$ cat src/rtl/div_defs.sv
// Shared definitions for the restoring divider: state encoding, widths and
// the divide-by-zero quotient default.
package div_defs;

    localparam int              WIDTH_DEF     = 32;
    localparam int              ITER_COUNT    = 32;
    localparam int              CNT_W         = $clog2(ITER_COUNT);
    localparam logic [31:0]     DIV0_QUOT_DEF = 32'hFFFF_FFFF;

    typedef enum logic [2:0] {
        S_IDLE = 3'd0,
        S_PREP = 3'd1,
        S_ITER = 3'd2,
        S_FIX  = 3'd3,
        S_DONE = 3'd4
    } state_t;

endpackage

$ cat src/rtl/Suber.sv
// Shared datapath subtractor: a - b with zero and sign flags.
module Suber #(
    parameter int W = 32
) (
    input  logic [W-1:0] a_i,
    input  logic [W-1:0] b_i,
    output logic [W-1:0] diff_o,
    output logic         zero_o,
    output logic         neg_o
);

    assign diff_o = a_i - b_i;
    assign zero_o = (diff_o == '0);
    assign neg_o  = diff_o[W-1];

endmodule

$ cat src/rtl/div_sequencer.sv
// Multi-cycle restoring divider (signed/unsigned), one quotient bit per cycle,
// sign fix-up after the iterations and a one-cycle done pulse with held results.
module div_sequencer
    import div_defs::*;
#(
    parameter int               WIDTH     = WIDTH_DEF,
    parameter logic [WIDTH-1:0] DIV0_QUOT = DIV0_QUOT_DEF
) (
    input  logic             clk,
    input  logic             reset,
    input  logic             start,
    input  logic             signed_op,
    input  logic [WIDTH-1:0] dividend,
    input  logic [WIDTH-1:0] divisor,
    output logic             busy,
    output logic             done,
    output logic [WIDTH-1:0] quotient,
    output logic [WIDTH-1:0] remainder,
    output logic             div_by_zero,
    output state_t           dbg_state
);

    // Handshake: start is sampled only while busy is low (IDLE or DONE);
    // busy covers PREP..FIX, done pulses once with the results valid.
    state_t             state_q;
    logic               busy_q, done_q, dbz_q, sgn_q;
    logic [WIDTH-1:0]   quot_q, rem_q;
    logic [WIDTH-1:0]   a_q, b_q, d_q, r_q, q_q;
    logic [CNT_W-1:0]   cnt_q;

    logic [WIDTH:0]     s_w;
    logic [WIDTH-1:0]   sub_diff;
    logic               ge_w;
    logic               sub_zero_unused, sub_neg_unused;

    assign s_w  = {r_q, q_q[WIDTH-1]};
    // The 33rd bit covers partial remainders that overflow 32 bits.
    assign ge_w = s_w[WIDTH] | (s_w[WIDTH-1:0] >= d_q);

    Suber #(.W(WIDTH)) u_sub (
        .a_i    (s_w[WIDTH-1:0]),
        .b_i    (d_q),
        .diff_o (sub_diff),
        .zero_o (sub_zero_unused),
        .neg_o  (sub_neg_unused)
    );

    always_ff @(posedge clk) begin
        if (reset) begin
            state_q <= S_IDLE;
            busy_q  <= 1'b0;
            done_q  <= 1'b0;
            dbz_q   <= 1'b0;
            sgn_q   <= 1'b0;
            quot_q  <= '0;
            rem_q   <= '0;
            a_q     <= '0;
            b_q     <= '0;
            d_q     <= '0;
            r_q     <= '0;
            q_q     <= '0;
            cnt_q   <= '0;
        end else begin
            done_q <= 1'b0;
            case (state_q)
                S_IDLE, S_DONE: begin
                    if (start) begin
                        a_q     <= dividend;
                        b_q     <= divisor;
                        sgn_q   <= signed_op;
                        busy_q  <= 1'b1;
                        state_q <= S_PREP;
                    end else begin
                        state_q <= S_IDLE;
                    end
                end
                S_PREP: begin
                    if (b_q == '0) begin
                        quot_q  <= DIV0_QUOT;
                        rem_q   <= a_q;
                        dbz_q   <= 1'b1;
                        done_q  <= 1'b1;
                        busy_q  <= 1'b0;
                        state_q <= S_DONE;
                    end else begin
                        r_q     <= '0;
                        q_q     <= (sgn_q && a_q[WIDTH-1]) ? -a_q : a_q;
                        d_q     <= (sgn_q && b_q[WIDTH-1]) ? -b_q : b_q;
                        cnt_q   <= CNT_W'(ITER_COUNT - 1);
                        state_q <= S_ITER;
                    end
                end
                S_ITER: begin
                    r_q <= ge_w ? sub_diff : s_w[WIDTH-1:0];
                    q_q <= {q_q[WIDTH-2:0], ge_w};
                    if (cnt_q == '0) begin
                        state_q <= S_FIX;
                    end else begin
                        cnt_q <= cnt_q - CNT_W'(1);
                    end
                end
                S_FIX: begin
                    quot_q  <= (sgn_q && (a_q[WIDTH-1] ^ b_q[WIDTH-1])) ? -q_q : q_q;
                    rem_q   <= (sgn_q && a_q[WIDTH-1]) ? -r_q : r_q;
                    dbz_q   <= 1'b0;
                    done_q  <= 1'b1;
                    busy_q  <= 1'b0;
                    state_q <= S_DONE;
                end
                default: begin
                    busy_q  <= 1'b0;
                    state_q <= S_IDLE;
                end
            endcase
        end
    end

    assign busy        = busy_q;
    assign done        = done_q;
    assign quotient    = quot_q;
    assign remainder   = rem_q;
    assign div_by_zero = dbz_q;
    assign dbg_state   = state_q;

endmodule

$ cat config.mk
export PLATFORM = asap7
export DESIGN_NAME = div_sequencer
export DESIGN_NICKNAME = d
export VERILOG_FILES = /design/src/rtl/div_defs.sv /design/src/rtl/Suber.sv /design/src/rtl/div_sequencer.sv
export SDC_FILE = /design/constraint.sdc
export NUM_CORES = 1
export LEC_CHECK = 0
export BUFFER_PORTS_ARGS = -buffer_cell BUFx3_ASAP7_75t_R
export CAP_MARGIN = 20
export CORE_UTILIZATION = 25
export CORNER = BC
export DETAILED_ROUTE_END_ITERATION = 10
export SYNTH_ARGS = -nofsm -noshare
export SYNTH_HDL_FRONTEND = slang
export SYNTH_SLANG_ARGS = --single-unit
export TNS_END_PERCENT = 1
$ cat constraint.sdc
# times in ps, capacitances in fF
create_clock -name clk -period 530 [get_ports clk]
set_clock_uncertainty 20 [all_clocks]
set_input_delay 26.5 -clock clk [delete_from_list [all_inputs] [get_ports clk]]
set_output_delay 26.5 -clock clk [all_outputs]
set_load 2 [all_outputs]
Word-level counts from Yosys, hierarchy flattened
Index checks and enable logic that the tools add are counted.
- register bits: 236
- output and inout port bits: 70
- bits of input ports: 68
- multiplexer cells: 27
- add/sub/neg operators: 6
- bitwise operators: 4
- reduce and logical (&&, ||, !) cells: 15
- order comparisons: 1
- equal/unequal tests: 9
- operators by type and width (cell ; number):
    $mux 32 ; 9
    $pmux 32 s2 ; 4
    $neg 32->32 ; 4
    $ge 32x32->1 ; 1
    $logic_not 32->1 ; 1
    $sub 32x32->32 ; 1
    $pmux 3 s4 ; 1
    $mux 5 ; 2
    $ne 2x2->1 const B ; 5
    $pmux 5 s2 ; 1
    $reduce_and 2->1 ; 4
    $eq 3x2->1 const B ; 2
    $mux 3 ; 2
    $reduce_and 3->1 ; 2
    $logic_not 5->1 ; 1
    $mux 1 ; 5
    $sub 5x1->5 const B ; 1
    $pmux 1 s2 ; 2
    $reduce_bool 2->1 ; 2
    $eq 3x1->1 const B ; 1
    $eq 3x3->1 const B ; 1
    $logic_and 1x1->1 ; 3
    $logic_not 3->1 ; 1
    $pmux 1 s3 ; 1
    4 further kinds ; 5

Depth between registers and ports, before layout
Gate-level depths: netlist of run 1.
- depth after elaboration: 4
- gate-level depth with buffers: 14

Hierarchy
From an unflattened synthesis of run 1, not the netlist that was laid out.
- cell total of the unflattened synthesis: 1959
- area total of the unflattened synthesis: 246.956 um2
- modules (own cells, without submodules) (module ; instances ; area an instance (um2) ; cells an instance):
    div_sequencer ; 1 ; 209.792 ; 1610
    Suber ; 1 ; 37.164 ; 349

Least setup slack after synthesis of run 1
Ideal clock, no wire load.
- path type: flip-flop to flip-flop
- from: register d_q[0]
- to: register r_q[27]
- library setup time: 15.4 ps
- path slack: 180.2 ps
- arrival: 314.4 ps
- cell stages (with the launch flop): 14
- clock period less this slack: 349.8 ps
- path through: DFFHQNx1 INVx1 AND2x2 FAx1 MAJx2 OA211x2 OA211x2 OR3x1 AO221x1 AO21x2 BUFx6f BUFx4f OA33x2 NAND2x1
- longest elaborated chain between the ends: 4
- elaborated cells on any way between the ends: 5
- those cells by class: add/sub (1); order compare (1); mux (2); bitwise (1)
- ends and longest elaborated chain (element ; RTL line ; source):
    start: declaration ; div_sequencer.sv:28 ; logic [WIDTH-1:0] a_q, b_q, d_q, r_q, q_q;
    start signal: assignment ; div_sequencer.sv:88 ; d_q <= (sgn_q && b_q[WIDTH-1]) ? -b_q : b_q;
    $ge 32x32->1 ; div_sequencer.sv:38 ; assign ge_w = s_w[WIDTH] | (s_w[WIDTH-1:0] >= d_q);
    $or 1x1->1 ; div_sequencer.sv:38 ;
    $mux 32 (*) ; div_sequencer.sv:94 ; r_q <= ge_w ? sub_diff : s_w[WIDTH-1:0];
    $pmux 32 s2 (*) ; div_sequencer.sv:65 ; case (state_q)
    end signal: assignment ; div_sequencer.sv:94 ;
    end: declaration ; div_sequencer.sv:28 ;
Mark *: on every way between the ends. The rest lies on a longest branch, timed or not.
A chain may end at the register's enable or synchronous reset.

Worst setup path after layout of run 1
- from: register b_q[0]
- to: register d_q[31]
- longest elaborated chain between the ends: 3
- elaborated cells on any way between the ends: 5
- those cells by class: add/sub (1); mux (1); bitwise (1); reduce/logical (2)
- ends and longest elaborated chain (element ; RTL line ; source):
    start: declaration ; div_sequencer.sv:28 ;
    start signal: assignment ; div_sequencer.sv:69 ; b_q <= divisor;
    branches (longest 3 deep; another with $neg 32->32) ; -- ;
Several ways; the timed one is not identified.

==> impl_summary.txt, run 1 <==
----------------------------------------------------
[GRT]
  Leftover overflow at the end of global routing ... 0
  Maximum number of pins on one net before global-route repair ... slightly above 80
  Global routing usage summed across all routing layers ... 0.0681
  Via count of the first global-routing pass ... 15,700
  M4 Track Usage GR ... 0.0118
  Layer with the highest usage after global routing ... M2
  Global routing usage on M3 ... 0.141
  GR Util M2 ... 0.165
  Wire length of the first global-routing pass ... 8760 um

[Synthesis]
  Yosys warnings ... 1
  Mean Syn Cell Area ... 0.129 sq um
  Cell count after synthesis ... 1,725
  Share of synthesized registers carrying an async set or reset ... 0
  Proportion of synthesized chip area in sequential cells ... 0.309
  Most frequently used flop master after synthesis ... DFFHQNx1_ASAP7_75t_R
  Syn Nets ... approximately 1,800
  Largest cells by area after synthesis ... DFFHQNx1_ASAP7_75t_R 31%, XNOR2x2_ASAP7_75t_R 9.6%, OA211x2_ASAP7_75t_R 6.7%
  Count of state elements after synthesis ... 236
  Number of distinct library cells after synthesis ... 47
  Most area-hungry cell type in the Yosys netlist ... DFFHQNx1_ASAP7_75t_R
  Area of the mapped netlist ... about 220 sq um
  Top cell type's share of synthesized area ... 0.309

[Drt]
  Remaining DRCs ... 0
  Vias after detailed routing ... 17,400
  Post-detailed-routing wire length ... 5930 um
  Count of antenna-violating nets left after detailed routing ... 0
  Final routed wire length divided by cell count ... 2.57 um
  Routed via count divided by cell count ... 7.52
  First-pass iteration count of the detailed router ... 6
  Violation count after the first detailed-route iteration ... ~420

[Critical path]
  Largest fanout on the critical path ... 27
  Endpoint required time on the critical path ... 564 ps
  Worst Path Arrival ... around 460 ps
  Category of the worst setup path capture point ... flop
  Crit start category ... flop
  Crit Path Category ... flop to flop

[Die]
  Width of the die ... roughly 32 um
  I/O Pins ... 138
  Number of rows in the core area ... 110
  Initial core utilization ... 0.252
  Core area ... around 900 sq um
  Die span in y ... 31.9 um
  Die outline area ... 1020 sq um

[Job]
  Max-capacitance violation count ... 0

[STA]
  Final critical path time including I/O delays and setup ... 421 ps
  Actual slew at the worst max-slew pin ... 319 ps
  Worst slew margin relative to its limit ... 0.00459
  Final setup viols ... 0
  Count of final max-slew check failures ... 0
  Maximum operating frequency ... 2370 MHz
  Final critical-path share of the clock period ... 0.795
  Final Hold Violating Endpoints ... 0
  Setup repair after global routing missed its margin ... false
  Setup_tns ... 0 ps

[Cells and area]
  Finished Core Util ... 0.293
  Area growth from synthesis to layout ... 16.4%
  Filler cells ... slightly below 4,000
  Commonest non-fill, non-tap cell in the layout ... BUFx2_ASAP7_75t_R
  Share of final-layout standard cells stronger than drive strength 1 ... 0.485
  Number of inserted diodes ... 0
  NumNets Final ... about 2,100
  Highest-count cells in the layout ignoring fill and taps ... 268 x BUFx2_ASAP7_75t_R, 236 x DFFHQNx1_ASAP7_75t_R, 166 x AO21x1_ASAP7_75t_R

[Pwr]
  Power density normalized to cell area ... 10,400 nW/um^2
  Leakage power ... 0.180 uW
  Maximum resistive drop on vdd ... between 2 and 3 mV

[Clock network]
  Master cell of the clock root buffer ... BUFx8_ASAP7_75t_R
  Number of clock sinks ... 236
  Number of buffers on the longest clock path ... 3
  Clock transition at the registers of the reported paths ... around 18 ps
  CTS tree ... built
  Source-to-sink clock delay at the later pin of the worst-skew pair ... 67 ps
  CTS H-tree lvls ... 1
  CTS-repair resized insts ... 0
  TritonCTS Buffers ... 15

[Hold path]
  Worst hold path class ... input pin to flop

[Placement]
  GP Congestion ... 0.593
  Final HPWL DP ... 4350 um
  Count of input and output buffers ... 137

[Outcome]
  Run status ... completed

----------------------------------------------------
==> registers in the layout, indices dropped and copies added, names as in the netlist, 3 cells and up <==
| name | flops |
|---|---|
| d_q | 32 |
| r_q | 32 |
| b_q | 32 |
| cnt_q | 5 |
| a_q | 32 |
| remainder | 32 |
| q_q | 32 |
| quotient | 32 |
| dbg_state | 3 |
==> timing repair <==
action / in CTS / in global routing
hold endpoints to repair: 100 / 0
hold buffers: 268 / 0
setup buffers: 0 / 0
==> synth_stat cells (2+ instances only) <==
cell / instances
OR4x1_ASAP7_75t_R: 3
NAND2x1_ASAP7_75t_R: 116
DFFHQNx1_ASAP7_75t_R: 236
OA21x2_ASAP7_75t_R: 49
OAI22x1_ASAP7_75t_R: 15
NAND2x2_ASAP7_75t_R: 3
AND3x1_ASAP7_75t_R: 90
BUFx4f_ASAP7_75t_R: 2
AO21x1_ASAP7_75t_R: 166
AND2x2_ASAP7_75t_R: 113
AND5x2_ASAP7_75t_R: 5
AO221x1_ASAP7_75t_R: 37
NAND3x1_ASAP7_75t_R: 2
AO22x1_ASAP7_75t_R: 10
INVx1_ASAP7_75t_R: 142
XNOR2x2_ASAP7_75t_R: 133
OR2x2_ASAP7_75t_R: 29
AO32x1_ASAP7_75t_R: 29
AOI211x1_ASAP7_75t_R: 29
XNOR2x1_ASAP7_75t_R: 16
AND4x1_ASAP7_75t_R: 23
AOI221x1_ASAP7_75t_R: 2
AOI22x1_ASAP7_75t_R: 2
OA211x2_ASAP7_75t_R: 128
XOR2x2_ASAP7_75t_R: 42
AO211x2_ASAP7_75t_R: 2
AOI21x1_ASAP7_75t_R: 35
BUFx3_ASAP7_75t_R: 8
AND5x1_ASAP7_75t_R: 9
BUFx2_ASAP7_75t_R: 112
AND2x4_ASAP7_75t_R: 3
BUFx6f_ASAP7_75t_R: 10
OR3x1_ASAP7_75t_R: 35
AND3x2_ASAP7_75t_R: 4
OAI21x1_ASAP7_75t_R: 13
MAJx2_ASAP7_75t_R: 22
NOR2x1_ASAP7_75t_R: 40
==> cell families (layout without fill, tap and decap cells) <==
kind of cell	Yosys count	in the layout	synth area share
AO/OA/AOI/OAI	522	522	0.266
AND/OR/NAND/NOR	477	477	0.197
buffers and inverters	276	586	0.0758
flip-flops	236	236	0.309
XOR/XNOR	191	191	0.138
adder cells (fa/ha/maj)	23	23	0.0139
==> critical path, cell delays in order (launching register included) <==
cell and delay [ps]:
DFFHQNx1_ASAP7_75t_R 58, AND5x2_ASAP7_75t_R 36, AND3x2_ASAP7_75t_R 25, AND3x2_ASAP7_75t_R 26, AND4x2_ASAP7_75t_R 37, AND5x2_ASAP7_75t_R 46
INVx4_ASAP7_75t_R 21, NAND2x2_ASAP7_75t_R 47, BUFx3_ASAP7_75t_R 37, AO21x1_ASAP7_75t_R 17, OA211x2_ASAP7_75t_R 19
==> routing by layer <==
layer,vias to the layer above,part of all wire,routed length [um]
M2,9724,0.41,2430
M7,-,0,0
M3,970,0.49,2900
M5,0,0.023,135
M6,0,0,0
M1,6585,-,-
M4,111,0.080,473
==> path summary, 6_finish.rpt <==
| path | from | to | slack (ps) | cells past startpoint |
|---|---|---|---|---|
| worst max register to register | b_q[0]$_SDFFE_PP0P_ | d_q[31]$_SDFFE_PP0P_ | 109 | 10 |
| worst max-delay path | b_q[0]$_SDFFE_PP0P_ | d_q[31]$_SDFFE_PP0P_ | 109 | 10 |
| worst min-delay path | dividend[8] | a_q[8]$_SDFFE_PP0P_ | 6 | 6 |
| worst min register to register | remainder[11]$_SDFFE_PP0P_ | remainder[11]$_SDFFE_PP0P_ | 17 | 1 |
==> per-stage QoR <==
stage,hold slack (ps),std cells,total power (uW),setup WS (ps),instance area (sq um)
2_1_floorplan,15.1,1725,1970,180,223
3_3_place_gp,16.7,2017,2080,124,233
3_5_place_dp,16.9,2018,2090,118,234
4_1_cts,1.70,2311,2700,118,260
5_1_grt,3.55,2311,2780,105,260
6_report,6.26,2311,2710,109,260
==> report_power, final <==
part / internal [uW] / leakage (uW) / total [uW] / switching [uW]
logic: 692 / 0.136 / 1230 / 537
registers: 791 / 0.0385 / 915 / 124
clock network: 299 / 0.00584 / 563 / 264
==> final cells by class <==
type                       count  area, sq um  area share
sequential                   236         68.8       0.265
inverter                     144         6.37      0.0245
clock inverter                 5        0.904     0.00348
timing repair buffer         417         32.6       0.126
multi-input combinational   1213          137       0.529
clock buffer                  20         5.51      0.0212
tap                          276         8.05      0.0310
Note: power is estimated with default switching activity, not from simulation.
==> inputs of run 2 (changes only) <==
==> constraint.sdc (replaced) <==
# times in ps, capacitances in fF
create_clock -name clk -period 400 [get_ports clk]
set_clock_uncertainty 20 [all_clocks]
set_input_delay 20 -clock clk [delete_from_list [all_inputs] [get_ports clk]]
set_output_delay 20 -clock clk [all_outputs]
set_load 2 [all_outputs]
==> impl_summary.txt, run 2 (synthesis results as in run 1) <==
----------------------------------------------------
[Placement]
  Count of input and output buffers ... 137 (unchanged)
  DP Area ... 237 sq um (was 234 sq um)
  Final HPWL DP ... 4410 um (was 4350 um)
  GP Congestion ... 0.581 (was 0.593)

[STA]
  Final Hold Violating Endpoints ... 0 (unchanged)
  Final critical-path share of the clock period ... 0.933 (was 0.795)
  Setup repair after global routing missed its margin ... false (unchanged)
  Actual slew at the worst max-slew pin ... 197 ps (was 319 ps)
  Final critical path time including I/O delays and setup ... 373 ps (was 421 ps)
  Worst slew margin relative to its limit ... 0.386 (was 0.00459)
  Count of final max-slew check failures ... 0 (unchanged)
  Maximum operating frequency ... 2680 MHz (was 2370 MHz)
  Setup_tns ... 0 ps (unchanged)
  Final setup viols ... 0 (unchanged)

[Drt]
  First-pass iteration count of the detailed router ... 6 (unchanged)
  Count of antenna-violating nets left after detailed routing ... 0 (unchanged)
  M3 wirelength from detailed routing ... 2970 um (was 2900 um)
  Routed via count divided by cell count ... 7.41 (was 7.52)
  Remaining DRCs ... 0 (unchanged)
  Post-detailed-routing wire length ... 6030 um (was 5930 um)
  DR WL M4 ... 501 um (was 473 um)
  Vias after detailed routing ... 17,900 (was 17,400)
  M2 Routed Length ... 2430 um (unchanged)
  Violation count after the first detailed-route iteration ... 451 (was 423)
  Final routed wire length divided by cell count ... 2.49 um (was 2.57 um)

[Pwr]
  Combinational group share of total power ... 0.454 (about the same)
  Internal Power ... 2460 uW (was 1780 uW)
  Power density normalized to cell area ... 13,800 nW/um^2 (was 10,400 nW/um^2)
  Total power of the final layout ... 3700 uW (was 2710 uW)
  Switch share ... 0.334 (was 0.342)
  Clk pwr share ... 0.222 (was 0.208)
  Proportion of power drawn by flip-flops and latches ... 0.324 (was 0.338)
  Net load switching power ... 1240 uW (was 925 uW)
  Maximum resistive drop on vdd ... 4.69 mV (was 2.73 mV)
  Leakage power ... 0.188 uW (was 0.180 uW)

[Hold path]
  Worst hold path class ... input pin to flop (unchanged)

[Clock network]
  Clock transition at the registers of the reported paths ... 15 ps (was 18 ps)
  Source-to-sink clock delay at the later pin of the worst-skew pair ... 67 ps (about the same)
  CTS H-tree lvls ... 1 (unchanged)
  CTS tree ... built (unchanged)
  Number of clock sinks ... 236 (unchanged)
  TritonCTS Buffers ... 16 (was 15)
  Master cell of the clock root buffer ... BUFx8_ASAP7_75t_R (unchanged)
  Post-CTS repair timing setup buffer count ... 0 (unchanged)
  Number of buffers on the longest clock path ... 3 (unchanged)

[Job]
  Max-capacitance violation count ... 0 (unchanged)

[Outcome]
  Run status ... completed (unchanged)

[Die]
  Initial core utilization ... 0.252 (unchanged)
  Core area ... 885 sq um (unchanged)
  I/O Pins ... 138 (unchanged)
  Die outline area ... 1020 sq um (unchanged)
  Number of rows in the core area ... 110 (unchanged)
  Width of the die ... 31.9 um (unchanged)
  Die span in y ... 31.9 um (unchanged)

[GRT]
  Leftover overflow at the end of global routing ... 0 (unchanged)
  Via count of the first global-routing pass ... 16,200 (was 15,700)
  Wire length of the first global-routing pass ... 8980 um (was 8760 um)
  Global routing usage summed across all routing layers ... 0.0694 (was 0.0681)
  Maximum number of pins on one net before global-route repair ... 69 (was 83)

[Critical path]
  Endpoint required time on the critical path ... 430 ps (was 564 ps)
  Crit Path Category ... flop to flop (unchanged)
  Category of the worst setup path capture point ... flop (unchanged)
  Slowest cell delay on critical path ... 49 ps (was 58 ps)
  Worst Path Arrival ... 403 ps (was 455 ps)
  Critical path's slowest cell ... DFFHQNx1_ASAP7_75t_R (unchanged)
  Largest fanout on the critical path ... 28 (was 27)
  Crit start category ... flop (unchanged)
  Sequence of cells on the critical path ... AND5x2 -> AND3x2 -> AND3x2 -> AND4x2 -> AND5x2 -> INVx4 -> AND2x4 -> OR3x1 -> OA211x2 -> NOR2x2 (was AND5x2 -> AND3x2 -> AND3x2 -> AND4x2 -> AND5x2 -> INVx4 -> NAND2x2 -> BUFx3 -> AO21x1 -> OA211x2)

[Cells and area]
  Area growth from synthesis to layout ... 20.3% (was 16.4%)
  Share of final-layout standard cells stronger than drive strength 1 ... 0.510 (was 0.485)
  Number of inserted diodes ... 0 (unchanged)
  NumNets Final ... 2,200 (was 2,096)
  Final Cell Area ... 268 sq um (was 260 sq um)
  Highest-count cells in the layout ignoring fill and taps ... 336 x BUFx2_ASAP7_75t_R, 236 x DFFHQNx1_ASAP7_75t_R, 184 x BUFx3_ASAP7_75t_R (was 268 x BUFx2_ASAP7_75t_R, 236 x DFFHQNx1_ASAP7_75t_R, 166 x AO21x1_ASAP7_75t_R)
  Commonest non-fill, non-tap cell in the layout ... BUFx2_ASAP7_75t_R (unchanged)

----------------------------------------------------
-- run 2: cell types whose count changed in the layout (fill, tap and decap cells not counted), sizes merged --
cell / change
BUF: +110
CKINVDC: -2
INV: -2
-- run 2: final timing paths --
path / startpoint / end / slack (ps) / cells past startpoint
max: b_q[3]$_SDFFE_PP0P_ / q_q[21]$_SDFFE_PP0P_ / 27 / 10
min: dividend[15] / a_q[15]$_SDFFE_PP0P_ / 7 / 6
max reg2reg: b_q[3]$_SDFFE_PP0P_ / q_q[21]$_SDFFE_PP0P_ / 27 / 10
min reg2reg: remainder[12]$_SDFFE_PP0P_ / remainder[12]$_SDFFE_PP0P_ / 20 / 1
-- run 2: power by group through the flow --
stage	registers, uW	logic, uW	clock network, uW
floorplan	1180	1430	0
finish	1200	1680	822
global route	1200	1740	853
detailed placement	1220	1570	0
CTS	1200	1670	827
global placement	1220	1570	0
-- run 2: metrics by stage --
step | hold WS [ps] | setup slack (ps) | instances | util
floorplan | 11.1 | 50.2 | 1725 | -
CTS | 0.152 | 32.3 | 2417 | 0.303
global placement | 19.4 | 32.6 | 2056 | 0.268
global route | 5.59 | 21.6 | 2417 | 0.303
finish | 6.66 | 26.7 | 2417 | 0.303
detailed placement | 19.2 | 31.7 | 2056 | 0.268
-- run 2: timing repair --
action,4_1_cts,5_1_grt
resized for setup,0,0
endpoints found under the hold margin,81,0
hold buffers,333,0
-- run 2: layout make-up --
| type | count | area [sq um] |
|---|---|---|
| Clock buffer | 27 | 6.81 |
| Clock inverter | 1 | 0.117 |
| Fill cell | 3862 | 617 |
| Inverter | 144 | 6.37 |
| Multi-Input combinational cell | 1213 | 137 |
| Sequential cell | 236 | 68.8 |
| Tap cell | 276 | 8.05 |
| Timing Repair Buffer | 520 | 40.8 |
-- run 2: layer usage --
| layer | up-vias | part of all wire | GRT usage |
|---|---|---|---|
| M1 | 6792 | - | - |
| M3 | 942 | 0.49 | 0.144 |
| M2 | 10100 | 0.40 | 0.168 |
| M6 | 0 | 0 | 0 |
| M5 | 0 | 0.022 | 0.0116 |
| M4 | 106 | 0.083 | 0.0123 |
| M7 | - | 0 | 0 |
-- run 2: worst max-delay path, delay by kind of cell (launching register included) --
family | cells | cell delay, ps
AO/OA/AOI/OAI | 1 | 30
buffers and inverters | 1 | 17
flip-flops | 1 | 49
AND/OR/NAND/NOR | 8 | 225
==> inputs of run 3 (changes only) <==
--- a/config.mk
+++ b/config.mk
@@ -10,6 +10,8 @@
 export CORE_UTILIZATION = 25
 export CORNER = BC
 export DETAILED_ROUTE_END_ITERATION = 10
+export SETUP_SLACK_MARGIN = 30.0
+export SLEW_MARGIN = 0
 export SYNTH_ARGS = -nofsm -noshare
 export SYNTH_HDL_FRONTEND = slang
 export SYNTH_SLANG_ARGS = --single-unit
==> impl_summary.txt, run 3 (synthesis results as in run 1) <==
----------------------------------------------------
[STA]
  Final critical-path share of the clock period ... 0.925 (was 0.933)
  Setup repair after global routing missed its margin ... true (was false)
  Count of final max-slew check failures ... 0 (unchanged)
  Final Hold Violating Endpoints ... 0 (unchanged)
  Final setup viols ... 0 (unchanged)
  Maximum operating frequency ... 2700 MHz (was 2680 MHz)
  Setup_tns ... 0 ps (unchanged)
  Final critical path time including I/O delays and setup ... 370 ps (was 373 ps)
  Actual slew at the worst max-slew pin ... 197 ps (about the same)
  Worst slew margin relative to its limit ... 0.385 (was 0.386)

[Critical path]
  Endpoint required time on the critical path ... 430 ps (about the same)
  Crit start category ... flop (unchanged)
  Slowest cell delay on critical path ... 49 ps (about the same)
  Largest fanout on the critical path ... 28 (unchanged)
  Category of the worst setup path capture point ... flop (unchanged)
  Largest delay contributor family on the critical path ... simple AND/OR/NAND/NOR gates (unchanged)
  Worst Path Arrival ... 400 ps (was 403 ps)
  Number of buffer and inverter stages on the critical path ... 1 (unchanged)
  Crit Path Category ... flop to flop (unchanged)
  Sequence of cells on the critical path ... AND5x2 -> AND3x2 -> AND3x2 -> AND4x2 -> AND5x2 -> INVx4 -> AND2x6 -> OR3x1 -> OA211x2 -> NOR2x2 (was AND5x2 -> AND3x2 -> AND3x2 -> AND4x2 -> AND5x2 -> INVx4 -> AND2x4 -> OR3x1 -> OA211x2 -> NOR2x2)
  Reg2Reg Setup Slack ... 30 ps (was 27 ps)
  Critical path's slowest cell ... DFFHQNx1_ASAP7_75t_R (unchanged)

[Drt]
  Final routed wire length divided by cell count ... 2.49 um (about the same)
  Count of antenna-violating nets left after detailed routing ... 0 (unchanged)
  Post-detailed-routing wire length ... 6030 um (about the same)
  Routed via count divided by cell count ... 7.41 (about the same)
  M2 Routed Length ... 2430 um (unchanged)
  First-pass iteration count of the detailed router ... 6 (unchanged)
  Remaining DRCs ... 0 (unchanged)
  M3 wirelength from detailed routing ... 2970 um (unchanged)
  Violation count after the first detailed-route iteration ... 451 (unchanged)
  Vias after detailed routing ... 17,900 (about the same)
  DR WL M4 ... 501 um (unchanged)

[Pwr]
  Clk pwr share ... 0.222 (about the same)
  Internal Power ... 2460 uW (about the same)
  Maximum resistive drop on vdd ... 4.68 mV (was 4.69 mV)
  Net load switching power ... 1240 uW (about the same)
  Leakage power ... 0.188 uW (about the same)
  Proportion of power drawn by flip-flops and latches ... 0.324 (about the same)
  Combinational group share of total power ... 0.454 (about the same)
  Power density normalized to cell area ... 13,800 nW/um^2 (about the same)
  Switch share ... 0.334 (about the same)

[Cells and area]
  Area growth from synthesis to layout ... 20.3% (about the same)
  Highest-count cells in the layout ignoring fill and taps ... 336 x BUFx2_ASAP7_75t_R, 236 x DFFHQNx1_ASAP7_75t_R, 184 x BUFx3_ASAP7_75t_R (unchanged)
  Final instance count without filler cells ... 2,417 (unchanged)
  Commonest non-fill, non-tap cell in the layout ... BUFx2_ASAP7_75t_R (unchanged)
  Share of final-layout standard cells stronger than drive strength 1 ... 0.511 (was 0.510)
  Number of inserted diodes ... 0 (unchanged)
  NumNets Final ... 2,200 (unchanged)
  Final Cell Area ... 268 sq um (about the same)

[Outcome]
  Run status ... completed (unchanged)

[Hold path]
  Worst hold path class ... input pin to flop (unchanged)

[Clock network]
  Number of buffers on the longest clock path ... 3 (unchanged)
  Source-to-sink clock delay at the later pin of the worst-skew pair ... 67 ps (about the same)
  Clock transition at the registers of the reported paths ... 15 ps (about the same)
  Number of clock sinks ... 236 (unchanged)
  Master cell of the clock root buffer ... BUFx8_ASAP7_75t_R (unchanged)
  CTS tree ... built (unchanged)
  CTS H-tree lvls ... 1 (unchanged)
  Post-CTS repair timing setup buffer count ... 0 (unchanged)
  TritonCTS Buffers ... 16 (unchanged)

[Placement]
  GP Congestion ... 0.581 (unchanged)
  # placed instances ... 2,056 (unchanged)
  Final HPWL DP ... 4410 um (unchanged)
  Count of input and output buffers ... 137 (unchanged)
  DP Area ... 237 sq um (unchanged)

[GRT]
  Global routing usage summed across all routing layers ... 0.0694 (unchanged)
  Wire length of the first global-routing pass ... 8980 um (unchanged)
  Maximum number of pins on one net before global-route repair ... 69 (unchanged)
  Via count of the first global-routing pass ... 16,200 (unchanged)
  Leftover overflow at the end of global routing ... 0 (unchanged)

[Die]
  Width of the die ... 31.9 um (unchanged)
  Die span in y ... 31.9 um (unchanged)
  I/O Pins ... 138 (unchanged)
  Number of rows in the core area ... 110 (unchanged)
  Die outline area ... 1020 sq um (unchanged)
  Initial core utilization ... 0.252 (unchanged)
  Core area ... 885 sq um (unchanged)

[Job]
  Max-capacitance violation count ... 0 (unchanged)

----------------------------------------------------
==> run 3: cell count changes in the layout (fill, tap and decap cells not counted) <==
cell,before,now
AO21x1_ASAP7_75t_R,166,164
AND2x6_ASAP7_75t_R,0,1
AO21x2_ASAP7_75t_R,1,3
AND2x4_ASAP7_75t_R,3,2
==> run 3: timing repair <==
item	4_1_cts	5_1_grt
resized for setup	0	3
setup endpoints to repair	0	15
hold buffers	333	0
endpoints found under the hold margin	81	0
==> run 3: worst reg2reg max path: stages, from the launching register on <==
cell and delay [ps]:
DFFHQNx1_ASAP7_75t_R 49, AND5x2_ASAP7_75t_R 33, AND3x2_ASAP7_75t_R 25, AND3x2_ASAP7_75t_R 26, AND4x2_ASAP7_75t_R 37, AND5x2_ASAP7_75t_R 39, INVx4_ASAP7_75t_R 20, AND2x6_ASAP7_75t_R 32
OR3x1_ASAP7_75t_R 34, OA211x2_ASAP7_75t_R 30, NOR2x2_ASAP7_75t_R 7
==> run 3: per-layer routing <==
metal,up-vias,GRT usage,share of wire
M1,6792,-,-
M2,10100,0.168,0.40
M3,945,0.144,0.49
M4,106,0.0123,0.083
M5,0,0.0116,0.022
M6,0,0,0
M7,-,0,0
==> run 3: layout make-up <==
class / instances / area [sq um]
Fill cell: 3862 / 617
Inverter: 144 / 6.37
Multi-Input combinational cell: 1213 / 137
Clock buffer: 27 / 6.81
Sequential cell: 236 / 68.8
Clock inverter: 1 / 0.117
Timing Repair Buffer: 520 / 40.8
Tap cell: 276 / 8.05
==> run 3: metrics by stage <==
stage	util	setup WS, ps	power (uW)	hold slack [ps]
floorplan	-	50.2	2610	11.1
global placement	0.268	32.6	2790	19.4
detailed placement	0.268	31.7	2800	19.2
CTS	0.303	32.3	3690	0.152
global route	0.303	24.8	3800	5.59
finish	0.303	30.0	3700	6.67
==> run 3: power groups by stage <==
| stage | clock (uW) | combinational [uW] | sequential, uW |
|---|---|---|---|
| finish | 822 | 1680 | 1200 |
| global route | 853 | 1740 | 1200 |
| global placement | 0 | 1570 | 1220 |
| detailed placement | 0 | 1570 | 1220 |
| CTS | 827 | 1670 | 1200 |
| floorplan | 0 | 1430 | 1180 |
==> run 3: worst paths after layout <==
kind / start / to / cells after the start
max: b_q[3]$_SDFFE_PP0P_ / q_q[21]$_SDFFE_PP0P_ / 10
min: dividend[15] / a_q[15]$_SDFFE_PP0P_ / 6
max reg2reg: b_q[3]$_SDFFE_PP0P_ / q_q[21]$_SDFFE_PP0P_ / 10
min reg2reg: remainder[12]$_SDFFE_PP0P_ / remainder[12]$_SDFFE_PP0P_ / 1
